## src/rtl/rr_bus_arbiter.sv

```systemverilog
// N-requester round-robin bus arbiter with registered one-hot grant, owner ID
// and an optional hold limit that forces rotation while other masters wait.
module rr_bus_arbiter #(
    parameter int N        = 4,
    parameter int MAX_HOLD = 8,
    localparam int ID_W    = (N > 1) ? $clog2(N) : 1
) (
    input  logic            clk,
    input  logic            rst,
    input  logic [N-1:0]    req,
    output logic [N-1:0]    grant,
    output logic [ID_W-1:0] grant_id,
    output logic            grant_valid
);

    localparam int HC_W = (MAX_HOLD > 0) ? $clog2(MAX_HOLD + 1) : 1;
    localparam logic [HC_W-1:0] HOLD_MAX = HC_W'(MAX_HOLD);
    localparam logic [HC_W-1:0] HOLD_ONE = HC_W'(1);

    typedef enum logic {
        IDLE  = 1'b0,
        OWNED = 1'b1
    } state_t;

    state_t          state_r, state_s;
    logic [N-1:0]    grant_r, grant_s;
    logic [ID_W-1:0] grant_id_r, grant_id_s;
    logic            valid_r, valid_s;
    logic [HC_W-1:0] hold_cnt_r, hold_cnt_s;
    logic [ID_W-1:0] last_id_r, last_id_s;

    logic [N-1:0]    others_s;
    logic [ID_W:0]   pick_idle_s;
    logic [ID_W:0]   pick_own_s;

    // Returns {found, index} of the first set bit strictly after p, wrapping mod N.
    function automatic logic [ID_W:0] pick_after(input logic [N-1:0] r, input logic [ID_W-1:0] p);
        logic            found;
        logic [ID_W-1:0] win;
        logic [N-1:0]    sh;
        int              idx;
        found = 1'b0;
        win   = '0;
        for (int k = 1; k <= N; k++) begin
            idx = (int'(p) + k) % N;
            sh  = r >> idx;
            if (!found && sh[0]) begin
                found = 1'b1;
                win   = ID_W'(idx);
            end
        end
        return {found, win};
    endfunction

    function automatic logic [N-1:0] onehot(input logic [ID_W-1:0] id);
        return {{(N-1){1'b0}}, 1'b1} << id;
    endfunction

    // State, grant and bookkeeping registers.
    always_ff @(posedge clk or posedge rst) begin
        if (rst) begin
            state_r    <= IDLE;
            grant_r    <= '0;
            grant_id_r <= '0;
            valid_r    <= 1'b0;
            hold_cnt_r <= '0;
            last_id_r  <= ID_W'(N - 1);
        end else begin
            state_r    <= state_s;
            grant_r    <= grant_s;
            grant_id_r <= grant_id_s;
            valid_r    <= valid_s;
            hold_cnt_r <= hold_cnt_s;
            last_id_r  <= last_id_s;
        end
    end

    // Next-state and arbitration decision.
    always_comb begin
        state_s     = state_r;
        grant_s     = grant_r;
        grant_id_s  = grant_id_r;
        valid_s     = valid_r;
        hold_cnt_s  = hold_cnt_r;
        last_id_s   = last_id_r;
        // Release and preemption both pick among requesters other than the owner.
        others_s    = req & ~onehot(grant_id_r);
        pick_idle_s = pick_after(req, last_id_r);
        pick_own_s  = pick_after(others_s, grant_id_r);

        case (state_r)
            IDLE: begin
                if (pick_idle_s[ID_W]) begin
                    state_s    = OWNED;
                    grant_s    = onehot(pick_idle_s[ID_W-1:0]);
                    grant_id_s = pick_idle_s[ID_W-1:0];
                    valid_s    = 1'b1;
                    hold_cnt_s = HOLD_ONE;
                    last_id_s  = pick_idle_s[ID_W-1:0];
                end else begin
                    grant_s    = '0;
                    valid_s    = 1'b0;
                end
            end
            OWNED: begin
                if (!req[grant_id_r] ||
                    ((MAX_HOLD != 0) && (hold_cnt_r == HOLD_MAX) && pick_own_s[ID_W])) begin
                    if (pick_own_s[ID_W]) begin
                        grant_s    = onehot(pick_own_s[ID_W-1:0]);
                        grant_id_s = pick_own_s[ID_W-1:0];
                        valid_s    = 1'b1;
                        hold_cnt_s = HOLD_ONE;
                        last_id_s  = pick_own_s[ID_W-1:0];
                    end else begin
                        state_s    = IDLE;
                        grant_s    = '0;
                        valid_s    = 1'b0;
                        hold_cnt_s = '0;
                    end
                end else begin
                    hold_cnt_s = (hold_cnt_r == HOLD_MAX) ? HOLD_MAX : hold_cnt_r + HOLD_ONE;
                end
            end
            default: begin
                state_s    = IDLE;
                grant_s    = '0;
                valid_s    = 1'b0;
                hold_cnt_s = '0;
            end
        endcase
    end

    assign grant       = grant_r;
    assign grant_id    = grant_id_r;
    assign grant_valid = valid_r;

endmodule

```

## config.mk

```make
export PLATFORM = ihp-sg13g2
export DESIGN_NAME = rr_bus_arbiter
export DESIGN_NICKNAME = d
export VERILOG_FILES = /design/src/rtl/rr_bus_arbiter.sv
export SDC_FILE = /design/constraint.sdc
export NUM_CORES = 1
export LEC_CHECK = 0
export BUFFER_PORTS_ARGS = -buffer_cell sg13g2_buf_1
export CORE_MARGIN = 20
export CORE_UTILIZATION = 40
export DETAILED_ROUTE_END_ITERATION = 8
export SETUP_SLACK_MARGIN = 0.2
export SYNTH_ARGS = -nofsm -noshare
export SYNTH_HDL_FRONTEND = slang
export SYNTH_SLANG_ARGS = --single-unit
```

## constraint.sdc

```tcl
create_clock -name clk -period 1.05 [get_ports clk]
set_input_delay 0.0525 -clock clk [delete_from_list [all_inputs] [get_ports clk]]
set_output_delay 0.0525 -clock clk [all_outputs]
set_load 0.005 [all_outputs]
```

## ihp-sg13g2_excerpts/config.mk

```make
# From ihp-sg13g2/config.mk (excerpt)
# The design's config.mk overrides what is set with ?=.
export DONT_USE_CELLS += \
sg13g2_lgcp_1 \
sg13g2_sighold \
sg13g2_slgcp_1 \
sg13g2_dfrbp_2
export IO_PLACER_V ?= Metal2
export IO_PLACER_H ?= Metal3
export CORE_MARGIN ?= 17.5
export PLACE_DENSITY ?= 0.65
export MIN_ROUTING_LAYER    ?= Metal2
export MAX_ROUTING_LAYER    ?= Metal5
```

## ihp-sg13g2_excerpts/tech.lef

```lef
# From ihp-sg13g2/lef/sg13g2_tech.lef (excerpt)
LAYER Metal1
  TYPE ROUTING ;
  DIRECTION HORIZONTAL ;
  PITCH 0.42 ;
  WIDTH 0.16 ;
END Metal1
LAYER Metal2
  TYPE ROUTING ;
  DIRECTION VERTICAL ;
  PITCH 0.48 ;
  WIDTH 0.20 ;
END Metal2
LAYER Metal3
  TYPE ROUTING ;
  DIRECTION HORIZONTAL ;
  PITCH 0.42 ;
  WIDTH 0.20 ;
END Metal3
LAYER Metal4
  TYPE ROUTING ;
  DIRECTION VERTICAL ;
  PITCH 0.48 ;
  WIDTH 0.20 ;
END Metal4
LAYER Metal5
  TYPE ROUTING ;
  DIRECTION HORIZONTAL ;
  PITCH 0.42 ;
  WIDTH 0.20 ;
END Metal5
# From ihp-sg13g2/lef/sg13g2_stdcell.lef (excerpt)
SITE CoreSite
  CLASS CORE ;
  SIZE 0.48 BY 3.78 ;
END CoreSite
```

## ihp-sg13g2_excerpts/setRC.tcl

```tcl
# From ihp-sg13g2/setRC.tcl (excerpt)
# kohm/um and pF/um, for estimates until the routed wires are extracted.
set_layer_rc -layer Metal2 -resistance 2.53519E-03 -capacitance 1.69121E-04
set_layer_rc -layer Metal3 -resistance 1.54329E-03 -capacitance 1.82832E-04
set_layer_rc -layer Metal4 -resistance 6.31424E-04 -capacitance 1.66454E-04
set_layer_rc -layer Metal5 -resistance 6.84051E-04 -capacitance 8.57431E-05
set_wire_rc -signal -resistance 2.07259E-03 -capacitance 1.73072E-04
set_wire_rc -clock -resistance 2.48603E-03 -capacitance 1.44812E-04
```

## ihp-sg13g2_excerpts/cells.lib

```liberty
/* Excerpt of the cell library that the flow read, with its values unchanged. Cells: for some kinds
   of gate, the type with the most instances after synthesis of the first run. Some cells of the
   worst setup path after layout of the first run are included. Delay tables are given for some arcs
   of that path, cut to the rows and columns near its slews and loads. Of an arc's conditions, only
   those that set its delay on the path are kept. Other cells, attributes and tables are omitted. */
/* ihp-sg13g2/lib/sg13g2_stdcell_typ_1p20V_25C.lib */
library (sg13g2_stdcell_typ_1p20V_25C) {
  delay_model : table_lookup;
  capacitive_load_unit (1,pf);
  leakage_power_unit : "1pW";
  time_unit : "1ns";
  voltage_unit : "1V";
  nom_temperature : 25;
  nom_voltage : 1.2;
  operating_conditions (sg13g2_stdcell_typ_1p20V_25C) {
    process : 1;
    temperature : 25;
    voltage : 1.2;
  }
  lu_table_template (TIMING_DELAY_7x7ds1) {
    variable_1 : input_net_transition;
    variable_2 : total_output_net_capacitance;
  }
  cell (sg13g2_a21o_1) {
    area : 12.7008;
    pin (X) {
      direction : "output";
      function : "((A1*A2)+B1)";
      timing () {
        related_pin : "B1";
        timing_sense : positive_unate;
        timing_type : combinational;
        when : "(A1 * !A2)";
        cell_rise (TIMING_DELAY_7x7ds1) {
          index_1 ("0.0186, 0.0966, 0.174");
          index_2 ("0.001, 0.0234");
          values ( \
            "0.0528939, 0.119182", \
            "0.0869486, 0.154797", \
            "0.1082, 0.178382" \
          );
        }
      }
    }
    pin (A1) {
      direction : "input";
      capacitance : 0.00271758;
    }
    pin (A2) {
      direction : "input";
      capacitance : 0.00280734;
    }
    pin (B1) {
      direction : "input";
      capacitance : 0.00263163;
    }
  }
  cell (sg13g2_dfrbpq_1) {
    area : 48.9888;
    cell_leakage_power : 510.516;
    pin (Q) {
      direction : "output";
      function : "IQ";
    }
    pin (CLK) {
      direction : "input";
      capacitance : 0.00276968;
    }
    pin (D) {
      direction : "input";
      capacitance : 0.00141962;
    }
    pin (RESET_B) {
      direction : "input";
      capacitance : 0.00508666;
    }
    ff (IQ,IQN) {
      clear : "RESET_B'";
      clocked_on : "CLK";
      next_state : "D";
    }
  }
  cell (sg13g2_dfrbpq_2) {
    area : 50.8032;
    pin (Q) {
      direction : "output";
      function : "IQ";
      timing () {
        related_pin : "CLK";
        timing_sense : non_unate;
        timing_type : rising_edge;
        cell_rise (TIMING_DELAY_7x7ds1) {
          index_1 ("0.0186, 0.0966, 0.174");
          index_2 ("0.001, 0.0468");
          values ( \
            "0.167479, 0.239245", \
            "0.205028, 0.276785", \
            "0.230715, 0.302456" \
          );
        }
      }
    }
    pin (CLK) {
      direction : "input";
      capacitance : 0.00277906;
    }
    pin (D) {
      direction : "input";
      capacitance : 0.00142328;
    }
    pin (RESET_B) {
      direction : "input";
      capacitance : 0.00513072;
    }
    ff (IQ,IQN) {
      clear : "RESET_B'";
      clocked_on : "CLK";
      next_state : "D";
    }
  }
  cell (sg13g2_inv_1) {
    area : 5.4432;
    cell_leakage_power : 63.0032;
    pin (Y) {
      direction : "output";
      function : "!(A)";
    }
    pin (A) {
      direction : "input";
      capacitance : 0.00286745;
    }
  }
  cell (sg13g2_inv_2) {
    area : 7.2576;
    pin (Y) {
      direction : "output";
      function : "!(A)";
      timing () {
        related_pin : "A";
        timing_sense : negative_unate;
        timing_type : combinational;
        cell_rise (TIMING_DELAY_7x7ds1) {
          index_1 ("0.0186, 0.0966, 0.174");
          index_2 ("0.001, 0.0468, 0.078");
          values ( \
            "0.0178818, 0.0843021, 0.127549", \
            "0.0336635, 0.126716, 0.171697", \
            "0.0413265, 0.160105, 0.210484" \
          );
        }
      }
    }
    pin (A) {
      direction : "input";
      capacitance : 0.00567488;
    }
  }
  cell (sg13g2_mux4_1) {
    area : 38.1024;
    pin (X) {
      direction : "output";
      function : "(A0*(!S0*!S1))+(A1*(S0*!S1))+(A2*(!S0*S1))+(A3*(S0*S1))";
      timing () {
        related_pin : "S0";
        timing_sense : negative_unate;
        timing_type : combinational;
        when : "(A2 * !A3 * S1)";
        cell_fall (TIMING_DELAY_7x7ds1) {
          index_1 ("0.0186, 0.0966");
          index_2 ("0.001, 0.0234");
          values ( \
            "0.194835, 0.275779", \
            "0.234428, 0.315231" \
          );
        }
      }
    }
    pin (A0) {
      direction : "input";
      capacitance : 0.0027824;
    }
    pin (A1) {
      direction : "input";
      capacitance : 0.00275974;
    }
    pin (A2) {
      direction : "input";
      capacitance : 0.00278105;
    }
    pin (A3) {
      direction : "input";
      capacitance : 0.00284281;
    }
    pin (S0) {
      direction : "input";
      capacitance : 0.00824878;
    }
    pin (S1) {
      direction : "input";
      capacitance : 0.00501805;
    }
  }
  cell (sg13g2_nand2_1) {
    area : 7.2576;
    cell_leakage_power : 81.2456;
    pin (Y) {
      direction : "output";
      function : "!(A*B)";
    }
    pin (A) {
      direction : "input";
      capacitance : 0.00288593;
    }
    pin (B) {
      direction : "input";
      capacitance : 0.00297812;
    }
  }
  cell (sg13g2_nor3_2) {
    area : 16.3296;
    pin (Y) {
      direction : "output";
      function : "!(A+B+C)";
      timing () {
        related_pin : "C";
        timing_sense : negative_unate;
        timing_type : combinational;
        cell_fall (TIMING_DELAY_7x7ds1) {
          index_1 ("0.0186, 0.0966");
          index_2 ("0.001, 0.0468, 0.078");
          values ( \
            "0.0219158, 0.0750388, 0.109612", \
            "0.0433905, 0.121461, 0.158881" \
          );
        }
      }
    }
    pin (A) {
      direction : "input";
      capacitance : 0.00575969;
    }
    pin (B) {
      direction : "input";
      capacitance : 0.0057518;
    }
    pin (C) {
      direction : "input";
      capacitance : 0.00557185;
    }
  }
  cell (sg13g2_o21ai_1) {
    area : 9.072;
    cell_leakage_power : 126.64;
    pin (Y) {
      direction : "output";
      function : "!((A1+A2)*B1)";
    }
    pin (A1) {
      direction : "input";
      capacitance : 0.00337155;
    }
    pin (A2) {
      direction : "input";
      capacitance : 0.0033406;
    }
    pin (B1) {
      direction : "input";
      capacitance : 0.00320963;
    }
  }
  cell (sg13g2_or3_2) {
    area : 14.5152;
    pin (X) {
      direction : "output";
      function : "(A+B+C)";
      timing () {
        related_pin : "A";
        timing_sense : positive_unate;
        timing_type : combinational;
        cell_fall (TIMING_DELAY_7x7ds1) {
          index_1 ("0.0186, 0.0966");
          index_2 ("0.001, 0.0468, 0.078");
          values ( \
            "0.167108, 0.257825, 0.298744", \
            "0.194383, 0.285691, 0.326609" \
          );
        }
      }
    }
    pin (A) {
      direction : "input";
      capacitance : 0.00258569;
    }
    pin (B) {
      direction : "input";
      capacitance : 0.00252154;
    }
    pin (C) {
      direction : "input";
      capacitance : 0.00239671;
    }
  }
}
```

# ---- Word level (Yosys, flattened, before mapping)
# Cells that the tools add are included.
dict set report word_totals {
  regBits 14
  latchBits 0
  ram_bits 0
  mem_bits_ro 0
  inputBits 6
  output_inout_bits 7
  elab_cells 103
  memories 0
}
dict set report classes {
  add_sub_neg 9
  mul 0
  div 0
  magnitude_cmp 1
  eq_ne 4
  shift 11
  mux 37
  bitwise 11
  reduce_logical 24
}
# cell n
set op_table {}
lappend op_table {{$shr A4 B32 Y1} 8}
lappend op_table {{$mux W4} 6}
lappend op_table {{$mux W2} 11}
lappend op_table {{$pmux W4 S2} 2}
lappend op_table {{$reduce_or A2 Y1} 8}
lappend op_table {{$mux W1} 14}
lappend op_table {{$shl A1 B2 Y4 const A} 3}
lappend op_table {{$add A2 B1 Y2 const B} 4}
lappend op_table {{$add A2 B2 Y2 const B} 4}
lappend op_table {{$and A1 B1 Y1 const A} 8}
lappend op_table {{$logic_and A1 B1 Y1} 7}
lappend op_table {{$logic_not A1 Y1} 7}
lappend op_table {{$add A4 B1 Y4 const B} 1}
lappend op_table {{$and A4 B4 Y4} 1}
lappend op_table {{$eq A4 B4 Y1 const B} 1}
lappend op_table {{$ne A2 B1 Y1 const B} 2}
lappend op_table {{$not A4 Y4} 1}
lappend op_table {{$pmux W1 S2} 2}
lappend op_table {{$pmux W2 S2} 1}
lappend op_table {{$lt A2 B3 Y1 const B} 1}
lappend op_table {{$reduce_and A3 Y1} 1}
lappend op_table {{$bmux W1 S2} 1}
lappend op_table {{$ne A2 B2 Y1 const B} 1}
lappend op_table {{$logic_or A1 B1 Y1} 1}
lappend op_table {{$not A1 Y1} 1}

# ---- Depth between registers and ports, before layout
# Gate-level depths: netlist of the first run.
dict set report depth {
  depth_word 18
  mapped_depth 8
  depth_no_buf 6
}

# ---- Least setup slack after synthesis of the first run
# No wires, ideal clock.
dict set report synth_path {
  kind {reg2reg}
  start {register grant_id_r[0], in the netlist grant_id[0]}
  end {register grant_r[0], in the netlist grant[0]}
  setup_time_ps 116
  arrival_time_ps 1027
  required_ps 934
  slack_ps -93
  path_stages_with_launch 8
  path_buffers 1
  period_less_slack_ps 1143
  path_cell_list {dfrbpq_1 > mux4_1 > inv_2 > nor3_1 > or3_1 > buf_8 > nor4_2 > or2_1}
}
dict set report synth_between {
  elab_chain_cells 18
}
# element line
set synth_rtl {}
lappend synth_rtl {{start: declaration} 27} ;# logic [ID_W-1:0] grant_id_r, grant_id_s;
lappend synth_rtl {{start signal: assignment} 71} ;# grant_id_r <= grant_id_s;
lappend synth_rtl {{$add A2 B1 Y2 / $shl A1 B2 Y4 (equally long branches)} {45, 56}}
lappend synth_rtl {{$reduce_or A2 Y1 (no source line) / $not A4 Y4 (equally long branches)} n/a}
lappend synth_rtl {{$and A1 B1 Y1 (no source line) / $and A4 B4 Y4 (equally long branches)} n/a}
lappend synth_rtl {{$shr A4 B32 Y1} 46} ;# sh = r >> idx;
lappend synth_rtl {{$mux W1} 47} ;# if (!found && sh[0]) begin
lappend synth_rtl {{$logic_not A1 Y1} 47}
lappend synth_rtl {{$logic_and A1 B1 Y1} 47}
lappend synth_rtl {{$mux W1} 47}
lappend synth_rtl {{[... 2 more ...]} n/a}
lappend synth_rtl {{$mux W1} 47}
lappend synth_rtl {{$logic_not A1 Y1} 47}
lappend synth_rtl {{$logic_and A1 B1 Y1} 47}
lappend synth_rtl {{$mux W2} 47}
lappend synth_rtl {{$shl A1 B2 Y4} 56} ;# return {{(N-1){1'b0}}, 1'b1} << id;
lappend synth_rtl {{$mux W4} 108} ;# if (pick_own_s[ID_W]) begin
lappend synth_rtl {{$mux W4} 106} ;# if (!req[grant_id_r] ||
lappend synth_rtl {{$pmux W4 S2} 91} ;# case (state_r)
lappend synth_rtl {{end signal: assignment} 70} ;# grant_r <= grant_s;
lappend synth_rtl {{end: declaration} 26} ;# logic [N-1:0] grant_r, grant_s;
# Parallel ways exist; a longest one is shown, timed or not. The select of a mux whose other input is x is not followed.
# A chain may end at the register's enable or synchronous reset.

# ---- Worst setup path in the final report of the first run
dict set report layout_path {
  start {register grant_id_r[0], in the netlist grant_id[0]}
  end {register last_id_r[0]}
}
dict set report layout_between {
  elab_chain_cells 18
}
# element line
set layout_rtl {}
lappend layout_rtl {{$add A2 B1 Y2 / $shl A1 B2 Y4 (equally long branches)} {45, 56}}
lappend layout_rtl {{$reduce_or A2 Y1 (no source line) / $not A4 Y4 (equally long branches)} n/a}
lappend layout_rtl {{$and A1 B1 Y1 (no source line) / $and A4 B4 Y4 (equally long branches)} n/a}
lappend layout_rtl {{$shr A4 B32 Y1} 46}
lappend layout_rtl {{$mux W1} 47}
lappend layout_rtl {{$logic_not A1 Y1} 47}
lappend layout_rtl {{$logic_and A1 B1 Y1} 47}
lappend layout_rtl {{$mux W1} 47}
lappend layout_rtl {{[... 2 more ...]} n/a}
lappend layout_rtl {{$mux W1} 47}
lappend layout_rtl {{$logic_not A1 Y1} 47}
lappend layout_rtl {{$logic_and A1 B1 Y1} 47}
lappend layout_rtl {{$mux W1} 47}
lappend layout_rtl {{$logic_and A1 B1 Y1} 107} ;# ((MAX_HOLD != 0) && (hold_cnt_r == HOLD_MAX) && pick_own_s[ID_W])) begin
lappend layout_rtl {{$logic_or A1 B1 Y1} 106}
lappend layout_rtl {{$ne A2 B1 Y1 (no source line)} n/a}
lappend layout_rtl {{$reduce_and A3 Y1 (no source line)} n/a}
lappend layout_rtl {{end signal: assignment} 67} ;# last_id_r <= ID_W'(N - 1);
lappend layout_rtl {{end signal: assignment} 74} ;# last_id_r <= last_id_s;
lappend layout_rtl {{end: declaration} 30} ;# logic [ID_W-1:0] last_id_r, last_id_s;
# Parallel ways exist; a longest one is shown, timed or not. The select of a mux whose other input is x is not followed.

# ---- Use of the excerpt's cells after synthesis of the first run
# cell n total_area_um2
set synth_cells_by_type {}
lappend synth_cells_by_type {o21ai_1 15 136.1}
lappend synth_cells_by_type {dfrbpq_1 14 685.8}
lappend synth_cells_by_type {nand2_1 9 65.3}
lappend synth_cells_by_type {inv_1 9 49.0}
lappend synth_cells_by_type {a21o_1 5 63.5}
lappend synth_cells_by_type {mux4_1 1 38.1}
lappend synth_cells_by_type {nor3_2 1 16.3}
lappend synth_cells_by_type {inv_2 1 7.3}
lappend synth_cells_by_type {{other types (20)} 59 671.3}
lappend synth_cells_by_type {total 114 1732.7}

# ---- Slew, load and delay along the final worst setup path of the first run
# Extracted parasitics: loads include the wires, and delays are computed at the effective capacitance, not at the whole load.
dict set report layout_path_start {
  kind {reg2reg}
  launch_clock_arrival_ns 0.1767
}
# cell pins edge_in_out wire_delay_in_ns in_slew_ns load_pF cell_delay_ns t_out_ns
set layout_arcs {}
lappend layout_arcs {dfrbpq_2 {CLK to Q} {rise to rise} 0.0000 0.0809 0.0291 0.2414 0.4181}
lappend layout_arcs {mux4_1 {S0 to X} {rise to fall} 0.0002 0.0701 0.0115 0.2588 0.6771}
lappend layout_arcs {inv_2 {A to Y} {fall to rise} 0.0002 0.0634 0.0131 0.0485 0.7257}
lappend layout_arcs {nor3_2 {C to Y} {rise to fall} 0.0002 0.0404 0.0067 0.0353 0.7613}
lappend layout_arcs {or3_2 {A to X} {fall to fall} 0.0001 0.0507 0.0384 0.2522 1.0136}
lappend layout_arcs {nor3_2 {A to Y} {fall to rise} 0.0004 0.0997 0.0105 0.1383 1.1523}
lappend layout_arcs {a21o_1 {B1 to X} {rise to rise} 0.0000 0.1093 0.0026 0.0953 1.2476}
dict set report layout_path_end {
  arrival_time_ns 1.2476
  required_ns 1.1154
  slack_ns -0.1322
}

==> flow_summary.ini, run 1 <==
[status]
status = complete, but fails checks
violations = negative setup slack

[finish]
fin_nets = 184
instances_no_fill = 177
layout-drive-gt1-share_pct = 16.9
fin_area_um2 = 2260
area.growth.synth_to_final_pct = 30.7
n_antenna_cell = 0

[run]
cap_viol_max_count = 0

[drt]
drt-metal2-wl_mm = 2.06
wl_per_cell_um = 20.0
top_layer = Metal4
vias = 1020
drc = 0
routed_wirelength_mm = 3.54
viasPerCell = 5.76
metal3WireLength_mm = 1.36
drtAntennaViolNets = 0
routed-wl-metal4_um = 118
drt_iter0_drc = 83
dr.pass1.iters = 4

[timing]
clock_skew_ps = 4.55
finalWorstSetupSlack_ps = -132
worstMarginPinSlew_ps = 187
finalHoldViolCount = 0
rsz0062_at_grt = yes
fmax_ghz = 0.846
drv_slew = 0
fin_crit_ps = 1180
slew_headroom_pct = 92.5
setup_violations = 12
drv_fanout = 0
finalCritPeriodShare_pct = 113
fin_setup_tns_ps = -830

[hold_path]
hold_path_class = primary input to async pin

[power_and_ir_drop]
finalPower_w = 0.00260
p_sw_w = 0.000802
power_density_nw_per_um2 = 1150
p_int_w = 0.00180
vdd_drop_max_mv = 7.40
power_frac_comb_pct = 49.6
clkPwrFrac_pct = 6.7
switching_share_pct = 30.8
p_seq_share_pct = 43.7
p_leak_nw = 116

[die]
ioPinCount = 13
die_area_um2 = 11200
die_y_um = 106
start_util_pct = 43.9
tapCellCount = 0
dieWidth_um = 106
core_um2 = 3950
num_rows = 16

[worst_setup_path]
worst_setup_path_end_kind = flip-flop
crit_fanout = 8
path_class = flip-flop to flip-flop
cp_data_arrival_time_ps = 1250
critical_path_required_ps = 1120
crit_path_start_kind = flip-flop
reg2reg_slack_ps = -130

[cts]
cts_tree = built
clk_latency_ps = 180
numCtsBuffers = 3
path_clk_slew_ps = 80
clockBufferDepth = 2
root_buffer = buf_2
clock_sinks = 14
htree_num_levels = 1

[synth]
synth_seq_cells = 14
synth_nets = 120
synth_flop_cell = dfrbpq_1
yosysTopAreaCellShare_pct = 39.6
ys_types = 28
synth_area_leaders = dfrbpq_1, o21ai_1, mux2_1
post-synth-top-count-cell = o21ai_1
seq_area_frac_synth_pct = 39.6
netlist_instances = 114
yosys_warnings = 1
ys_top_cells_by_count = o21ai_1, dfrbpq_1, inv_1, nand2_1, nand2b_1
synth_area_leader_cell = dfrbpq_1
avgSynthCellArea_um2 = 15.2
netlist_area_um2 = 1730

[global_route]
grt_pass1_vias = 962
antenna_found_initial = 0
grt_max_degree = 9
grt_pass1_wl_mm = 5.75
gr-total-overflow = 0
grt_use_total_pct = 4.64

[placement]
place_congestion = 0.453
port_buffers = 12
place_hpwl_mm = 2.68
place_area_um2 = 2060
placedCellCount = 159
[flip-flops by register name (all words and copies together) (netlist names)]
signal       count
grant            4
hold_cnt_r       4
grant_id         2
last_id_r        2
grant_valid      1
state_r          1
[cell type report]
cell class              count  area (um^2)
inverters                  11         67.1
clock buffers               4         34.5
repair buffers             62          510
flip-flops and latches     14          691
fillers                   232         1680
multi-input cells          86          962
[what timing repair did]
| item | 4_1_cts | 5_1_grt |
|---|---|---|
| pin swaps | 8 | 9 |
| hold buffers | 0 | 0 |
| endpoints found under the setup margin | 13 | 13 |
| gates resized for setup | 6 | 7 |
| setup buffers | 7 | 7 |
[final timing paths]
path	from	end	cells after the start
setup / recovery	grant_id[0]	last_id_r[0]	6
hold / removal	rst	grant_id[1]	2
setup reg to reg	grant_id[0]	last_id_r[0]	6
hold reg to reg	grant_valid	grant_valid	2
max in group asynchronous	rst	grant_valid	3
min in group clk	req[0]	state_r	3
[per-stage QoR]
step	util, %	worst slack (ps)	hold slack [ps]
2_1_floorplan	-	-3.63	196
3_3_place_gp	52.1	-71.2	290
3_5_place_dp	52.1	-84.4	292
4_1_cts	55.2	-58.1	207
5_1_grt	57.4	-171	211
6_report	57.4	-132	215
[per-layer routing]
metal   vias up  global-route usage [%]
Metal3       27                    6.64
Metal2      456                    12.7
Metal1      537                       -
Metal4        0                       0
Metal5        -                       0
[layout by cell type (no fill, tap or decap), types with 3 or more instances in the layout]
master	instances
dfrbpq_2	3
nand3b_1	4
a21oi_1	4
a21o_1	5
buf_1	54
nand4_1	3
inv_1	9
dfrbpq_1	11
a21oi_2	3
nand2_1	7
nand3_1	5
mux2_1	5
buf_8	3
o21ai_1	15
buf_2	9
nand2b_1	7
nor2_1	5
[power by group through the flow]
stage	Combinational, W	Clock [W]	Sequential [W]
5_1_grt	0.00142	0.000204	0.00115
4_1_cts	0.00117	0.000184	0.00113
6_report	0.00129	0.000176	0.00114
3_5_place_dp	0.00106	0	0.00114
2_1_floorplan	0.000733	0	0.00114
3_3_place_gp	0.00105	0	0.00113
[logic make-up after synthesis]
kind of cell / count (synthesis) / share of synthesized area, %
simple gates: 51 / 29.4
buf+inv: 14 / 7.12
compound gates: 29 / 16.4
flops: 14 / 39.6
mux: 6 / 7.43
[critical path, cell delays in order (launching register included)]
cell and delay [ps]:
dfrbpq_2 240, mux4_1 260, inv_2 50, nor3_2 40
or3_2 250, nor3_2 140, a21o_1 100
Power figures use the tool's default switching activity.
==> run 2, diff against run 1 <==
--- a/config.mk
+++ b/config.mk
@@ -6,9 +6,10 @@
 export NUM_CORES = 1
 export LEC_CHECK = 0
 export BUFFER_PORTS_ARGS = -buffer_cell sg13g2_buf_1
-export CORE_MARGIN = 20
-export CORE_UTILIZATION = 40
+export CORE_AREA = 20 20 83 86
 export DETAILED_ROUTE_END_ITERATION = 8
+export DIE_AREA = 0 0 103 106
+export PLACE_DENSITY = 0.67
 export SETUP_SLACK_MARGIN = 0.2
 export SYNTH_ARGS = -nofsm -noshare
 export SYNTH_HDL_FRONTEND = slang
==> flow_summary.ini, run 2 (same netlist as run 1, synthesis figures left out) <==
[power_and_ir_drop]
vdd_drop_max_mv = 10.8
switching_share_pct = 30.7
p_seq_share_pct = 45.0
p_int_w = 0.00176
p_leak_nw = 112
p_sw_w = 0.000779
power_frac_comb_pct = 48.5
power_density_nw_per_um2 = 1170
clkPwrFrac_pct = 6.5

[global_route]
antenna_found_initial = 0
grt_pass1_vias = 947
grt_use_total_pct = 4.53
grt_pass1_wl_mm = 5.57
gr-total-overflow = 0
grt_max_degree = 9

[finish]
fin_nets = 172
fin_area_um2 = 2170
layout_common_cells = buf_1, o21ai_1, dfrbpq_1
n_antenna_cell = 0
layout_commonest_cell = buf_1
area.growth.synth_to_final_pct = 25.4
layout-drive-gt1-share_pct = 18.9
fillers = 212

[cts]
clock_sinks = 14
cts_tree = built
clockBufferDepth = 2
htree_num_levels = 1
numCtsBuffers = 3
root_buffer = buf_2
clk_latency_ps = 170
path_clk_slew_ps = 80

[die]
num_rows = 16
die_y_um = 106
ioPinCount = 13
tapCellCount = 0
core_um2 = 3770
start_util_pct = 45.9
dieWidth_um = 103
die_area_um2 = 10900

[timing]
rsz0062_at_grt = yes
fin_crit_ps = 1170
drv_fanout = 0
fmax_ghz = 0.854
finalWorstSetupSlack_ps = -121
clock_skew_ps = 4.99
setup_violations = 12
worstMarginPinSlew_ps = 250
slew_headroom_pct = 90.0
drv_slew = 0
finalHoldViolCount = 0
finalCritPeriodShare_pct = 112

[placement]
place_ws_ps = -94.0
place_congestion = 0.526
port_buffers = 12
place_area_um2 = 2020
place_hpwl_mm = 2.66

[status]
violations = negative setup slack
status = complete, but fails checks

[worst_setup_path]
crit_cells = 6
worst-path-buf-inv = 1
crit_fanout = 5
crit_chain = mux4_1 > inv_2 > nor3_1 > or3_2 > nor3_2 > a21o_1
critical_path_required_ps = 1110
worst_setup_path_end_kind = flip-flop
cp_data_arrival_time_ps = 1230
ff2ff_path_depth = 6
cp_slowest_cell = mux4_1
max_stage_delay_ps = 270
crit_path_start_kind = flip-flop
path_class = flip-flop to flip-flop
path_delay_family = simple AND/OR/NAND/NOR gates

[drt]
dr.pass1.iters = 4
drc = 0
vias = 925
drtAntennaViolNets = 0
wl_per_cell_um = 20.6
drt_iter0_drc = 83
routed_wirelength_mm = 3.37
viasPerCell = 5.64

[run]
cap_viol_max_count = 0

[hold_path]
hold_path_class = primary input to async pin
## run 2: worst paths after layout
| path | slack (ps) | start | to |
|---|---|---|---|
| worst max register to register | -120 | grant_id[0] | last_id_r[0] |
| worst min-delay path | 230 | rst | grant[1] |
| max in group asynchronous | 610 | rst | hold_cnt_r[0] |
| worst min register to register | 310 | grant_valid | grant_valid |
| worst max-delay path | -120 | grant_id[0] | last_id_r[0] |
| min in group clk | 230 | req[0] | state_r |
## run 2: final cells by class
cell class | instances | area (um^2) | share of cell area, %
Sequential cell | 14 | 693 | 31.9
Clock buffer | 3 | 27.2 | 1.25
Multi-Input combinational cell | 86 | 958 | 44.1
Inverter | 11 | 68.9 | 3.17
Timing Repair Buffer | 50 | 426 | 19.6
## run 2: metal layers
layer	global-route usage (%)	wire length (um)	vias up
Metal3	6.91	1480	10
Metal2	12.0	1840	399
Metal1	-	-	516
Metal5	0	0	-
Metal4	0	57	0
## run 2: metrics by stage
stage	setup TNS [ps]	hold WS [ps]	total power, W	util, %	cells
floorplan	-3.63	196	0.00188	-	114
global placement	-197	285	0.00216	53.7	155
detailed placement	-497	289	0.00219	53.7	155
CTS	-534	232	0.00240	55.4	161
global route	-1680	243	0.00270	57.6	164
finish	-867	230	0.00254	57.6	164
## run 2: power groups by stage
stage / logic, W / registers [W] / clock network, W
after global routing: 0.00135 / 0.00116 / 0.000189
after detailed placement: 0.00105 / 0.00114 / 0
after global placement: 0.00103 / 0.00113 / 0
final: 0.00123 / 0.00114 / 0.000164
after floorplan: 0.000733 / 0.00114 / 0
after CTS: 0.00111 / 0.00113 / 0.000168
## run 2: what timing repair did
item                       4_1_cts  5_1_grt
setup buffers                    3        3
hold buffers                     0        0
hold endpoints to repair         0        0
setup endpoints to repair       13       13
gates resized for setup          7        9
pin swaps                        5        7
==> run 3, diff against run 2 <==
--- a/config.mk
+++ b/config.mk
@@ -5,11 +5,12 @@
 export SDC_FILE = /design/constraint.sdc
 export NUM_CORES = 1
 export LEC_CHECK = 0
+export ABC_AREA = 1
 export BUFFER_PORTS_ARGS = -buffer_cell sg13g2_buf_1
 export CORE_AREA = 20 20 83 86
 export DETAILED_ROUTE_END_ITERATION = 8
 export DIE_AREA = 0 0 103 106
-export PLACE_DENSITY = 0.67
+export PLACE_DENSITY = 0.72
 export SETUP_SLACK_MARGIN = 0.2
 export SYNTH_ARGS = -nofsm -noshare
 export SYNTH_HDL_FRONTEND = slang
==> flow_summary.ini, run 3 <==
[worst_setup_path]
cp_data_arrival_time_ps = 1320
crit_path_frequent_cell = nand2_2
critical_path_required_ps = 1120
reg2reg_slack_ps = -190
crit_fanout = 8
path_class = flip-flop to flip-flop
ff2ff_path_depth = 12
cp_slowest_cell = dfrbpq_2
regToRegStartpoint = last_id_r[0]
worst_setup_path_end_kind = flip-flop
max_stage_delay_ps = 260
r2r_end = grant[0]
crit_chain = inv_4 > nand2_2 > nand2_2 > nand2_2 > inv_2 > nand3_1 > buf_4 > nand2_2 > a21oi_2 > nor2b_2 > nand2_2 > nand2_2
crit_path_start_kind = flip-flop

[placement]
place_ws_ps = -193
place_hpwl_mm = 2.89
place_area_um2 = 2240
port_buffers = 12
place_congestion = 0.493

[timing]
clock_skew_ps = 4.98
worstMarginPinSlew_ps = 195
slew_headroom_pct = 92.2
finalCritPeriodShare_pct = 119
drv_slew = 0
setup_violations = 14
fin_crit_ps = 1240
finalWorstSetupSlack_ps = -195
drv_fanout = 0
rsz0062_at_grt = yes
fmax_ghz = 0.803
finalHoldViolCount = 0

[drt]
drt_iter0_drc = 61
dr.pass1.iters = 4
vias = 1240
drtAntennaViolNets = 0
wl_per_cell_um = 18.0
viasPerCell = 5.37
routed_wirelength_mm = 4.15
drc = 0

[status]
status = complete, but fails checks
violations = negative setup slack

[die]
tapCellCount = 0
die_area_um2 = 10900
start_util_pct = 50.4
ioPinCount = 13
die_y_um = 106
dieWidth_um = 103
core_um2 = 3770
num_rows = 16

[synth]
yosysTopAreaCellShare_pct = 36.1
yosys_warnings = 1
synth_flop_cell = dfrbpq_1
avgSynthCellArea_um2 = 11.9
synth_area_leader_cell = dfrbpq_1
synth_nets = 166
post-synth-top-count-cell = nand2_1
synth_seq_cells = 14
ys_types = 26
ys_top_cells_by_count = nand2_1, nor2_1, inv_1
netlist_area_um2 = 1900
netlist_instances = 160
seq_area_frac_synth_pct = 36.1
synth_area_leaders = dfrbpq_1, nand2_1, nor2_1

[hold_path]
hold_path_class = primary input to async pin

[global_route]
grt_max_degree = 9
grt_pass1_vias = 1166
antenna_found_initial = 0
gr-total-overflow = 0
grt_use_total_pct = 5.29
grt_pass1_wl_mm = 6.59

[finish]
fin_nets = 239
n_antenna_cell = 0
area.growth.synth_to_final_pct = 37.8
layout-drive-gt1-share_pct = 34.2
layout_common_cells = buf_1, nand2_2, nand2_1
fillers = 191
fin_area_um2 = 2620
layout_commonest_cell = buf_1

[cts]
cts_tree = built
path_clk_slew_ps = 80
root_buffer = buf_2
clk_latency_ps = 180
htree_num_levels = 1
clockBufferDepth = 2
ctsHoldBuffers = 0
numCtsBuffers = 3
clock_sinks = 14

[run]
cap_viol_max_count = 0
==> run 3: changes by cell type in the layout (fill, tap and decap cells not counted), moves of 4 or more <==
cell      previous run  this run
nand2b_1             7         2
a21o_1               5         1
nand2_2              1        27
nor2_2               4        20
inv_1                8        16
nor2_1               3        15
buf_1               42        58
buf_2                7        12
nand3b_1             4         0
o21ai_1             15         5
mux2_1               5         1
nand2_1              8        23
==> run 3: repair_timing <==
| item | in CTS | in global routing |
|---|---|---|
| setup buffers | 16 | 10 |
| gates resized for setup | 31 | 13 |
| pin swaps | 18 | 9 |
| endpoints found under the setup margin | 14 | 14 |
| gates cloned | 0 | 0 |
==> run 3: how the worst max path moves through the flow <==
stage	from	to
5_1_grt	grant_id[0]	grant[0]
3_5_place_dp	last_id_r[0]	hold_cnt_r[3]
3_3_place_gp	last_id_r[0]	grant[0]
6_report	last_id_r[0]	grant[0]
4_1_cts	grant_id[0]	grant[3]
2_1_floorplan	grant_id[0]	grant[0]
==> run 3: through the flow <==
stage | TNS (ps) | cells | utilization, % | hold WS [ps]
detailed placement | -2100 | 202 | 59.3 | 291
global route | -3250 | 231 | 69.4 | 215
floorplan | -9.94 | 160 | - | 214
global placement | -1200 | 202 | 59.3 | 285
CTS | -1270 | 221 | 66.4 | 210
finish | -2040 | 231 | 69.4 | 210
==> run 3: worst max-delay path, delay by kind of cell (launching register included) <==
kind            cells  cell delay [ps]
flops               1              260
compound gates      1              110
buf+inv             3              210
simple gates        8              550
==> run 3: metal layers <==
layer | up-vias | track usage, % | routed length (um)
Metal3 | 36 | 7.50 | 1750
Metal5 | - | 0 | 0
Metal4 | 0 | 0 | 124
Metal1 | 649 | - | -
Metal2 | 555 | 14.8 | 2280
==> run 3: kinds of logic after synthesis <==
| kind of cell | synth area share, % |
|---|---|
| muxes | 0.954 |
| AOI/OAI and AO/OA | 7.06 |
| buffers and inverters | 8.11 |
| xor gates and xnor gates | 3.05 |
| and+or+nand+nor | 44.8 |
| DFF | 36.1 |
==> run 3: cell type report <==
cell class	instances	area, um^2	share of cell area (%)
clock buffers	3	27.2	1.04
flip-flops and latches	14	691	26.4
multi-input cells	124	1240	47.2
inverters	21	134	5.12
repair buffers	69	532	20.3
Power of run 3 is not shown: default switching activity piles up to over one toggle a cycle in this logic, so the estimate is an artifact.
